<file path="src/rtl/cpu_types_pkg.sv">
// Shared CPU types: data word and request-unit FSM state encoding.
package cpu_types_pkg;

    localparam int unsigned WORD_W_DEFAULT = 32;

    typedef logic [WORD_W_DEFAULT-1:0] word_t;

    typedef enum logic [1:0] {
        REQ_FETCH = 2'd0,
        REQ_DATA  = 2'd1,
        REQ_HALT  = 2'd2
    } req_state_t;

endpackage

</file>
<file path="src/rtl/request_unit_stall_counter.sv">
// Saturating stall counter (req_stall_counter) with enable and synchronous clear,
// used by request_unit when REQ_STATS_EN is defined.
module req_stall_counter #(
    parameter int unsigned W = 16
) (
    input  logic         clk,
    input  logic         rst,
    input  logic         clr,
    input  logic         en,
    output logic [W-1:0] count
);

    always_ff @(posedge clk or posedge rst) begin
        if (rst) begin
            count <= '0;
        end else if (clr) begin
            count <= '0;
        end else if (en && (count != '1)) begin
            count <= count + 1'b1;
        end
    end

endmodule

</file>
<file path="src/rtl/request_unit.sv">
// Cache request sequencer: fetch / data-access / halt FSM driving iREN, dREN, dWEN.
// Optional stall statistics ports are enabled by defining REQ_STATS_EN.
module request_unit
    import cpu_types_pkg::*;
#(
    parameter int unsigned WORD_W      = 32,
    parameter int unsigned STALL_CNT_W = 16
) (
    input  logic              CLK,
    input  logic              RST,
    input  logic              MemToReg,
    input  logic              MemWrite,
    input  logic              halt_in,
    input  logic              ihit,
    input  logic              dhit,
    input  logic [WORD_W-1:0] daddr_in,
    input  logic [WORD_W-1:0] dstore_in,
    input  logic [WORD_W-1:0] dload_in,
    output logic              iREN,
    output logic              dREN,
    output logic              dWEN,
    output logic [WORD_W-1:0] dmemaddr,
    output logic [WORD_W-1:0] dmemstore,
    output logic [WORD_W-1:0] dload_q,
    output logic              load_wen,
    output logic              pc_en,
    output logic              halt_out
`ifdef REQ_STATS_EN
    ,
    output logic [STALL_CNT_W-1:0] istall_cnt,
    output logic [STALL_CNT_W-1:0] dstall_cnt
`endif
);

    req_state_t state;

    assign iREN     = (state == REQ_FETCH);
    assign halt_out = (state == REQ_HALT);

    // PC advances on the completing handshake of each instruction, never on halt.
    always_comb begin
        pc_en = 1'b0;
        case (state)
            REQ_FETCH: pc_en = ihit & ~halt_in & ~(MemToReg | MemWrite);
            REQ_DATA:  pc_en = dhit;
            default:   pc_en = 1'b0;
        endcase
    end

    always_ff @(posedge CLK or posedge RST) begin
        if (RST) begin
            state     <= REQ_FETCH;
            dREN      <= 1'b0;
            dWEN      <= 1'b0;
            dmemaddr  <= '0;
            dmemstore <= '0;
            dload_q   <= '0;
            load_wen  <= 1'b0;
        end else begin
            load_wen <= 1'b0;
            case (state)
                REQ_FETCH: begin
                    if (ihit) begin
                        if (halt_in) begin
                            state <= REQ_HALT;
                        end else if (MemToReg | MemWrite) begin
                            state     <= REQ_DATA;
                            dmemaddr  <= daddr_in;
                            dmemstore <= dstore_in;
                            dWEN      <= MemWrite;
                            dREN      <= MemToReg & ~MemWrite;
                        end
                    end
                end
                REQ_DATA: begin
                    if (dhit) begin
                        if (dREN) begin
                            dload_q  <= dload_in;
                            load_wen <= 1'b1;
                        end
                        dREN  <= 1'b0;
                        dWEN  <= 1'b0;
                        state <= REQ_FETCH;
                    end
                end
                REQ_HALT: begin
                    state <= REQ_HALT;
                end
                default: begin
                    state <= REQ_FETCH;
                end
            endcase
        end
    end

`ifdef REQ_STATS_EN
    req_stall_counter #(.W(STALL_CNT_W)) u_istall (
        .clk   (CLK),
        .rst   (RST),
        .clr   (1'b0),
        .en    ((state == REQ_FETCH) & ~ihit),
        .count (istall_cnt)
    );

    req_stall_counter #(.W(STALL_CNT_W)) u_dstall (
        .clk   (CLK),
        .rst   (RST),
        .clr   (1'b0),
        .en    ((state == REQ_DATA) & ~dhit),
        .count (dstall_cnt)
    );
`endif

endmodule

</file>
<file path="config.mk">
export PLATFORM = ihp-sg13g2
export DESIGN_NAME = request_unit
export DESIGN_NICKNAME = d
export VERILOG_FILES = /design/src/rtl/cpu_types_pkg.sv /design/src/rtl/request_unit_stall_counter.sv /design/src/rtl/request_unit.sv
export SDC_FILE = /design/constraint.sdc
export NUM_CORES = 1
export LEC_CHECK = 0
export ABC_CLOCK_PERIOD_IN_PS = 2900
export BUFFER_PORTS_ARGS = -buffer_cell sg13g2_buf_2
export CAP_MARGIN = 30
export CORE_ASPECT_RATIO = 0.9
export CORE_MARGIN = 30
export CORE_UTILIZATION = 47
export DETAILED_ROUTE_END_ITERATION = 16
export GPL_TIMING_DRIVEN = 0
export PLACE_DENSITY_LB_ADDON = 0.2
export REMOVE_ABC_BUFFERS = 1
export SLEW_MARGIN = 0
export SYNTH_ARGS = -nofsm -noshare
export SYNTH_HDL_FRONTEND = slang
export SYNTH_SLANG_ARGS = --single-unit
</file>
<file path="constraint.sdc">
create_clock -name CLK -period 2.9 [get_ports CLK]
set_clock_uncertainty 0.15 [all_clocks]
set_input_delay 0.58 -clock CLK [delete_from_list [all_inputs] [get_ports CLK]]
set_output_delay 0.58 -clock CLK [all_outputs]
set_load 0.02 [all_outputs]
</file>
==> results of run 1 <==
-- flip-flops by register name, summed over array words and instances, names as in the netlist --
signal and count:
dmemaddr 32, dmemstore 32, dREN 1, dWEN 1, dload_q 32, load_wen 1, state 2
-- final timing paths --
check	end	depth (start not counted)	from	slack, ps
setup / recovery	pc_en	5	halt_in	1090
hold / removal	dmemstore[26]$_DFFE_PP0P_	1	dmemstore[26]$_DFFE_PP0P_	170
setup reg to reg	dload_q[8]$_DFFE_PP0P_	6	state[0]$_DFFE_PP0P_	1270
hold reg to reg	dmemstore[26]$_DFFE_PP0P_	1	dmemstore[26]$_DFFE_PP0P_	170
max in group asynchronous	dmemaddr[5]$_DFFE_PP0P_	6	RST	1300
min in group asynchronous	load_wen$_DFF_PP0_	3	RST	470
-- cells in the mapped netlist (all sizes together) --
cell type / instances
mux2: 98
and2: 2
nor3: 1
buf: 10
nand3b: 2
inv: 3
dfrbpq: 101
or2: 1
nand2b: 1
nor4: 1
nor2b: 2
nor2: 4
nand2: 1
a21oi: 2
-- area by class of cell --
| type | instances | area (um^2) | area share [%] |
|---|---|---|---|
| flip-flops and latches | 101 | 4950 | 52.3 |
| repair buffers | 237 | 2090 | 22.1 |
| clock buffers | 17 | 392 | 4.15 |
| multi-input cells | 115 | 1950 | 20.6 |
| inverters | 3 | 16.3 | 0.173 |
| clock inverters | 11 | 59.9 | 0.633 |
-- where the power goes --
group	switching [mW]	internal, mW
Clock	0.327	0.427
Combinational	0.546	0.507
Sequential	0.153	2.54
Total	1.03	3.48
-- critical path: cells and delay by family --
| kind | cells | cell delay, ps |
|---|---|---|
| AO/OA/AOI/OAI | 1 | 90 |
| buffers and inverters | 2 | 190 |
| AND/OR/NAND/NOR | 2 | 220 |
-- logic make-up (layout without fill, tap and decap cells) --
family	after synthesis	count (layout)
compound gates	2	2
buf+inv	13	268
flops	101	101
mux	98	98
simple gates	15	15
-- per-layer routing --
metal | vias up | wire length [um] | GRT usage, %
Metal5 | - | 0 | 0
Metal4 | 0 | 22 | 0
Metal3 | 4 | 8780 | 12.8
Metal2 | 1170 | 8690 | 15.3
Metal1 | 1399 | - | -
==> results.json, run 1 <==
{
  "core_area_um2": 14500,
  "status": "complete, but fails checks",
  "ant_nets": 0,
  "synth_compound_area_share_pct": 0.259,
  "ios": 205,
  "grt_max_degree": 17,
  "routed_wl_mm": 17.5,
  "start_kind": "primary input",
  "grt_pass1_vias": 3071,
  "synth_cell_types": 17,
  "wl_per_cell_um": 36.1,
  "num_rows": 30,
  "p_leak_nw": 390,
  "slowest_delay_ps": 130,
  "root_buffer": "buf_4",
  "p_total_mw": 4.50,
  "crit_chain": "buf_2, nand2b_1, nand3b_1, a21oi_1, buf_2",
  "htree_levels": 4,
  "synth-warning-count": 1,
  "slew_violations": 0,
  "clkSinkCount": 101,
  "post_drt_via_cell_ratio": 5.32,
  "synth_top_area_cell": "dfrbpq_1",
  "dieHeight_um": 176,
  "slowest_stage": "buf_2",
  "ys_ff_latch": 101,
  "holdWs_ps": 166,
  "drc_errors": 0,
  "area_delta_synth_final_pct": 34.8,
  "power_density_nw_per_um2": 476,
  "nets": 578,
  "grt.total_usage_pct": 6.98,
  "dp_slack_ps": 880,
  "cts_buffers": 17,
  "final.setup.tns_ps": 0,
  "synth_top_area_share_pct": 70.6,
  "cts.clk_slew.worst_paths_ps": 40,
  "tightest_slew_ps": 244,
  "synth_comb_area_leader": "multiplexers",
  "initial_utilization_pct": 48.3,
  "postCtsHoldBufs": 0,
  "stdcell_count": 484,
  "io_buffers": 204,
  "mostFrequentLayoutCells": "204 x buf_2, 101 x dfrbpq_1, 98 x mux2_1, 33 x buf_1, 16 x buf_8",
  "critPathMaxFanout": 2,
  "worstPathRequired_ps": 2170,
  "postCtsSetupRepairBufs": 0,
  "cts_buffer_depth": 2,
  "dieArea_um2": 33200,
  "synthMuxAreaShare_pct": 25.4,
  "post-route-util_pct": 65.0,
  "critPathMostFrequentCell": "buf_2",
  "gp_congestion": 0.584,
  "fin_ws_ps": 1090,
  "drt_first_pass_iters": 4,
  "drv_fanout": 1,
  "period_minus_slack_ps": 1810,
  "synth.top_cells.by_area": "dfrbpq_1 71%, mux2_1 25%, buf_4 0.62%",
  "antenna_found_initial": 0,
  "ir_drop_uv": 5870,
  "rsz0062_at_grt": "no",
  "arrival_ps": 1080,
  "clk_latency_ps": 330,
  "synth-simple-area-share_pct": 2.15,
  "grt_pass1_wl_mm": 24.4,
  "synth_area_um2": 7010,
  "fmax_mhz": 553,
  "diodes": 0,
  "design_area_um2": 9450,
  "mostFrequentLayoutCell": "buf_2",
  "detailroute.via_count": 2573,
  "netlist_instances": 229,
  "fin_crit_sh_pct": 62.4,
  "tap_cells": 0,
  "failed_checks": "fanout limit",
  "critPathKind": "primary input to output port",
  "tritoncts": "built",
  "post_dp_cell_area_um2": 9000,
  "end_kind": "output port",
  "dpl.hpwl_mm": 14.9,
  "drive_gt1_share_pct": 46.1,
  "fill_cells": 679,
  "drt_iter0_drc": 105,
  "slew-limit-headroom_pct": 90.3,
  "finalHoldViolCount": 0,
  "synth_xor_area_share_pct": 0,
  "fp.dieW_um": 189,
  "post_cts_resized": 0,
  "grt_overflow": 0,
  "maxCapViolCount": 0,
  "ys_seq_area_share_pct": 70.6,
  "dp.cells": 456,
  "setup_violations": 0,
  "syn_area_per_cell_um2": 30.6,
  "hp-class": "flip-flop to flip-flop"
}
No activity file was read; power rests on OpenSTA's default activity.
==> run 2: changes to the inputs <==
--- a/config.mk
+++ b/config.mk
@@ -5,12 +5,12 @@
 export SDC_FILE = /design/constraint.sdc
 export NUM_CORES = 1
 export LEC_CHECK = 0
-export ABC_CLOCK_PERIOD_IN_PS = 2900
+export ABC_CLOCK_PERIOD_IN_PS = 1640
 export BUFFER_PORTS_ARGS = -buffer_cell sg13g2_buf_2
 export CAP_MARGIN = 30
 export CORE_ASPECT_RATIO = 0.9
 export CORE_MARGIN = 30
-export CORE_UTILIZATION = 47
+export CORE_UTILIZATION = 42
 export DETAILED_ROUTE_END_ITERATION = 16
 export GPL_TIMING_DRIVEN = 0
 export PLACE_DENSITY_LB_ADDON = 0.2
==> constraint.sdc (replaced) <==
create_clock -name CLK -period 1.64 [get_ports CLK]
set_clock_uncertainty 0.15 [all_clocks]
set_input_delay 0.328 -clock CLK [delete_from_list [all_inputs] [get_ports CLK]]
set_output_delay 0.328 -clock CLK [all_outputs]
set_load 0.02 [all_outputs]
==> run 2 against run 1 <==
The flow still finishes with violations (fanout limit). Wire length increased by 5.4%. Register-to-register slack got worse by 1100 ps. Setup slack got worse by 920 ps. Hold slack worse by 130 ps. First-iteration DRC count fell by 43%. Total power increased by 78%. Sequential power up 77%. Critical path type is now flip-flop to flip-flop.
==> results.json, run 2 (synthesis gave the netlist of run 1 again) <==
{
  "dieHeight_um": 183,
  "dpl.hpwl_mm": 14.9,
  "ir_drop_uv": 7450,
  "core_area_um2": 16400,
  "dp_slack_ps": -168,
  "drt_iter0_drc": 60,
  "clkSinkCount": 101,
  "gp_congestion": 0.597,
  "highest_layer": "Metal4",
  "critPathMaxFanout": 8,
  "worstPathRequired_ps": 1700,
  "start_kind": "flip-flop",
  "cts_buffers": 17,
  "tap_cells": 0,
  "p_total_mw": 8.02,
  "slowest_delay_ps": 270,
  "critPathKind": "flip-flop to flip-flop",
  "ant_nets": 0,
  "fin_ws_ps": 172,
  "detailroute.via_count": 2720,
  "initial_utilization_pct": 42.7,
  "post_dp_cell_area_um2": 9010,
  "setup_violations": 0,
  "clk_latency_ps": 330,
  "hp-class": "primary input to flip-flop",
  "tritoncts": "built",
  "grt.total_usage_pct": 6.57,
  "routed_wl_mm": 18.4,
  "grt_max_degree": 17,
  "postCtsSetupRepairBufs": 0,
  "slew_violations": 0,
  "status": "complete, but fails checks",
  "post_cts_resized": 0,
  "post_drt_via_cell_ratio": 5.30,
  "drc_errors": 0,
  "period_minus_slack_ps": 1470,
  "nets": 607,
  "wl_per_cell_um": 35.9,
  "design_area_um2": 9920,
  "area_delta_synth_final_pct": 41.4,
  "htree_levels": 4,
  "holdWs_ps": 36.4,
  "mostFrequentLayoutCells": "204 x buf_2, 101 x dfrbpq_1, 98 x mux2_1, 34 x buf_1, 28 x dlygate4sd3_1",
  "biggestRegsByFlops": "dload_q: 32 flops, dmemaddr: 32 flops, dmemstore: 32 flops",
  "num_rows": 32,
  "grt_pass1_vias": 3066,
  "drv_fanout": 1,
  "slowest_stage": "buf_1",
  "root_buffer": "buf_4",
  "failed_checks": "fanout limit",
  "grt_overflow": 0,
  "fin_crit_sh_pct": 89.5,
  "cts.clk_slew.worst_paths_ps": 40,
  "wl_metal2_mm": 8.90,
  "drive_gt1_share_pct": 43.5,
  "antenna_found_initial": 0,
  "fp.dieW_um": 196,
  "maxCapViolCount": 0,
  "wl_metal3_mm": 9.52,
  "power_density_nw_per_um2": 809,
  "finalHoldViolCount": 0,
  "io_buffers": 204,
  "tightest_slew_ps": 239,
  "slew-limit-headroom_pct": 90.4,
  "dieArea_um2": 35800,
  "fmax_mhz": 681,
  "diodes": 0,
  "drt_first_pass_iters": 4,
  "arrival_ps": 1530,
  "grt_pass1_wl_mm": 24.8,
  "ios": 205,
  "cts_buffer_depth": 2,
  "mostFrequentLayoutCell": "buf_2",
  "end_kind": "flip-flop",
  "rsz0062_at_grt": "no",
  "critPathMostFrequentCell": "buf_1",
  "crit_chain": "nor4_2, buf_1, buf_1, buf_1, mux2_1",
  "p_leak_nw": 484,
  "wl_metal4_um": 18,
  "postCtsHoldBufs": 0
}
==> run 2: stage by stage <==
| stage | utilization (%) | TNS [ps] | std cells |
|---|---|---|---|
| global placement | 53.3 | -310600 | 423 |
| detailed placement | 54.8 | -2410 | 457 |
| floorplan | - | -184280 | 219 |
| global route | 60.4 | 0 | 513 |
| finish | 60.4 | 0 | 513 |
| CTS | 57.6 | 0 | 485 |
==> run 2: layer usage <==
| metal | up-vias | global-route usage [%] |
|---|---|---|
| Metal1 | 1457 | - |
| Metal5 | - | 0 |
| Metal4 | 0 | 0 |
| Metal2 | 1259 | 13.6 |
| Metal3 | 4 | 12.7 |
==> run 2: worst paths after layout <==
kind | start | end | slack [ps] | cells after the start
hold reg to reg | dmemaddr[28]$_DFFE_PP0P_ | dmemaddr[28]$_DFFE_PP0P_ | 170 | 1
max in group asynchronous | RST | dmemstore[14]$_DFFE_PP0P_ | 190 | 6
setup / recovery | state[0]$_DFFE_PP0P_ | dmemaddr[23]$_DFFE_PP0P_ | 170 | 5
hold / removal | dload_in[23] | dload_q[23]$_DFFE_PP0P_ | 40 | 2
setup reg to reg | state[0]$_DFFE_PP0P_ | dmemaddr[23]$_DFFE_PP0P_ | 170 | 5
min in group asynchronous | RST | state[1]$_DFFE_PP0P_ | 240 | 3
==> run 2: cell type report <==
class,count,area (um^2)
Sequential cell,101,4950
Inverter,3,16.3
Fill cell,826,6510
Multi-Input combinational cell,115,1950
Timing Repair Buffer,266,2550
Clock buffer,17,392
Clock inverter,11,59.9
==> run 2: power by group <==
group          total, mW  switching [mW]  internal, mW
Clock               1.35           0.596         0.756
Combinational       1.90           0.967         0.932
Sequential          4.77           0.277          4.50
==> run 2: worst max-delay path: cells and delay by family, from the launching register on <==
| kind | cells | cell delay (ps) |
|---|---|---|
| buffers and inverters | 3 | 600 |
| DFF | 1 | 240 |
| muxes | 1 | 220 |
| and+or+nand+nor | 1 | 150 |
==> run 3: changes to the inputs <==
--- a/config.mk
+++ b/config.mk
@@ -5,7 +5,6 @@
 export SDC_FILE = /design/constraint.sdc
 export NUM_CORES = 1
 export LEC_CHECK = 0
-export ABC_CLOCK_PERIOD_IN_PS = 1640
 export BUFFER_PORTS_ARGS = -buffer_cell sg13g2_buf_2
 export CAP_MARGIN = 30
 export CORE_ASPECT_RATIO = 0.9
@@ -13,7 +12,7 @@
 export CORE_UTILIZATION = 42
 export DETAILED_ROUTE_END_ITERATION = 16
 export GPL_TIMING_DRIVEN = 0
-export PLACE_DENSITY_LB_ADDON = 0.2
+export PLACE_DENSITY_LB_ADDON = 0.3
 export REMOVE_ABC_BUFFERS = 1
 export SLEW_MARGIN = 0
 export SYNTH_ARGS = -nofsm -noshare
==> run 3 against run 2 <==
The run still ends with fanout limit unresolved. Sequential power about the same. Utilization is 0.59 points higher. Combinational power barely moved. Setup slack got worse by 74 ps. Register-to-register slack got worse by 70 ps. First-iteration DRC count increased by 42%. Sequential cell count did not move. Clock power about the same. Wire length grew 4.1%. Critical endpoint is now dmemaddr[12]$_DFFE_PP0P_.
==> results.json, run 3 (synthesis gave the netlist of run 1 again) <==
{
  "status": "complete, but fails checks",
  "failed_checks": "fanout limit",
  "biggestRegsByFlops": "dload_q: 32 flops, dmemaddr: 32 flops, dmemstore: 32 flops",
  "drc_errors": 0,
  "highest_layer": "Metal4",
  "hp-class": "primary input to flip-flop",
  "grt_pass1_vias": 3089,
  "p_seq_share_pct": 59.3,
  "fin_ws_ps": 98.5,
  "dieArea_um2": 35800,
  "dp_slack_ps": -141,
  "start_kind": "flip-flop",
  "period_minus_slack_ps": 1540,
  "dieHeight_um": 183,
  "mostFrequentLayoutCells": "207 x buf_2, 101 x dfrbpq_1, 98 x mux2_1, 34 x dlygate4sd3_1, 30 x buf_1",
  "p_comb_share_pct": 23.9,
  "fin_crit_sh_pct": 94.0,
  "diodes": 0,
  "power_density_nw_per_um2": 807,
  "dpl.hpwl_mm": 15.1,
  "fmax_mhz": 649,
  "grt_overflow": 0,
  "finalHoldViolCount": 0,
  "drt_iter0_drc": 85,
  "worstPathRequired_ps": 1700,
  "wl_per_cell_um": 37.1,
  "p_total_mw": 8.08,
  "post_drt_via_cell_ratio": 5.37,
  "cts_buffers": 17,
  "postCtsSetupRepairBufs": 0,
  "cts_buffer_depth": 2,
  "stdcell_count": 518,
  "wl_metal2_mm": 9.49,
  "htree_levels": 4,
  "grt_max_degree": 17,
  "cts.clk_slew.worst_paths_ps": 40,
  "clkPwrFrac_pct": 16.8,
  "holdWs_ps": 31.9,
  "root_buffer": "buf_4",
  "wl_metal3_mm": 9.51,
  "clk_latency_ps": 340,
  "ant_nets": 0,
  "antenna_found_initial": 0,
  "drv_fanout": 1,
  "fp.dieW_um": 196,
  "fill_cells": 791,
  "core_area_um2": 16400,
  "worstSetupStartpoint": "state[0]$_DFFE_PP0P_",
  "min_from": "daddr_in[31]",
  "dp.cells": 456,
  "grt_pass1_wl_mm": 25.0,
  "gp_congestion": 0.618,
  "tightest_slew_ps": 255,
  "drive_gt1_share_pct": 43.6,
  "arrival_ps": 1610,
  "mostFrequentLayoutCell": "buf_2",
  "routed_wl_mm": 19.2,
  "final.setup.tns_ps": 0,
  "grt.total_usage_pct": 6.61,
  "critPathMaxFanout": 8,
  "slew_violations": 0,
  "maxCapViolCount": 0,
  "tap_cells": 0,
  "p_leak_nw": 484,
  "slew-limit-headroom_pct": 89.8,
  "post-route-util_pct": 60.9,
  "setup_violations": 0,
  "post_dp_cell_area_um2": 9000,
  "tritoncts": "built",
  "switchingPower_mw": 1.89,
  "initial_utilization_pct": 42.7,
  "wl_metal4_um": 202,
  "reg2reg_from": "state[0]$_DFFE_PP0P_",
  "num_rows": 32,
  "design_area_um2": 10000,
  "end_kind": "flip-flop",
  "io_buffers": 204,
  "critPathKind": "flip-flop to flip-flop",
  "p_int_mw": 6.19,
  "ir_drop_uv": 5620,
  "clkSinkCount": 101,
  "detailroute.via_count": 2782,
  "nets": 612,
  "drt_first_pass_iters": 4,
  "swShare_pct": 23.3,
  "area_delta_synth_final_pct": 42.8,
  "ios": 205
}
==> run 3: layer usage <==
layer | global-route usage (%) | vias up
Metal1 | - | 1464
Metal2 | 14.1 | 1294
Metal3 | 12.5 | 24
Metal4 | 0 | 0
Metal5 | 0 | -
==> run 3: final timing paths <==
| kind | end | depth (start not counted) | slack, ps |
|---|---|---|---|
| max | dmemaddr[12]$_DFFE_PP0P_ | 5 | 100 |
| min | dmemaddr[31]$_DFFE_PP0P_ | 2 | 30 |
| max reg2reg | dmemaddr[12]$_DFFE_PP0P_ | 5 | 100 |
| min reg2reg | dmemaddr[15]$_DFFE_PP0P_ | 1 | 170 |
| max in group asynchronous | dmemstore[22]$_DFFE_PP0P_ | 6 | 290 |
| min in group asynchronous | state[1]$_DFFE_PP0P_ | 3 | 220 |
==> run 3: repair_timing <==
item	in CTS	in global routing
hold buffers	0	34
endpoints found under the hold margin	0	34
setup endpoints to repair	8	9
cloned	0	0
gates resized for setup	1	2
==> run 3: worst max-delay path, stage by stage (launching register included) <==
cell and delay (ps):
dfrbpq_1 240, nor4_2 160, buf_1 140, buf_1 220, buf_1 270, mux2_1 230
==> run 3: power by group through the flow <==
stage | sequential (mW) | combinational [mW] | clock, mW
2_1_floorplan | 5.26 | 0.492 | 0
3_3_place_gp | 4.81 | 1.90 | 0
3_5_place_dp | 4.79 | 1.93 | 0
4_1_cts | 4.79 | 1.91 | 1.39
5_1_grt | 4.85 | 2.07 | 1.47
6_report | 4.79 | 1.93 | 1.36
==> run 3: cell type report <==
type | count | area [um^2] | area share [%]
inverters | 3 | 16.3 | 0.163
flip-flops and latches | 101 | 4950 | 49.4
clock buffers | 17 | 392 | 3.91
multi-input cells | 115 | 1950 | 19.4
clock inverters | 11 | 59.9 | 0.598
repair buffers | 271 | 2650 | 26.5
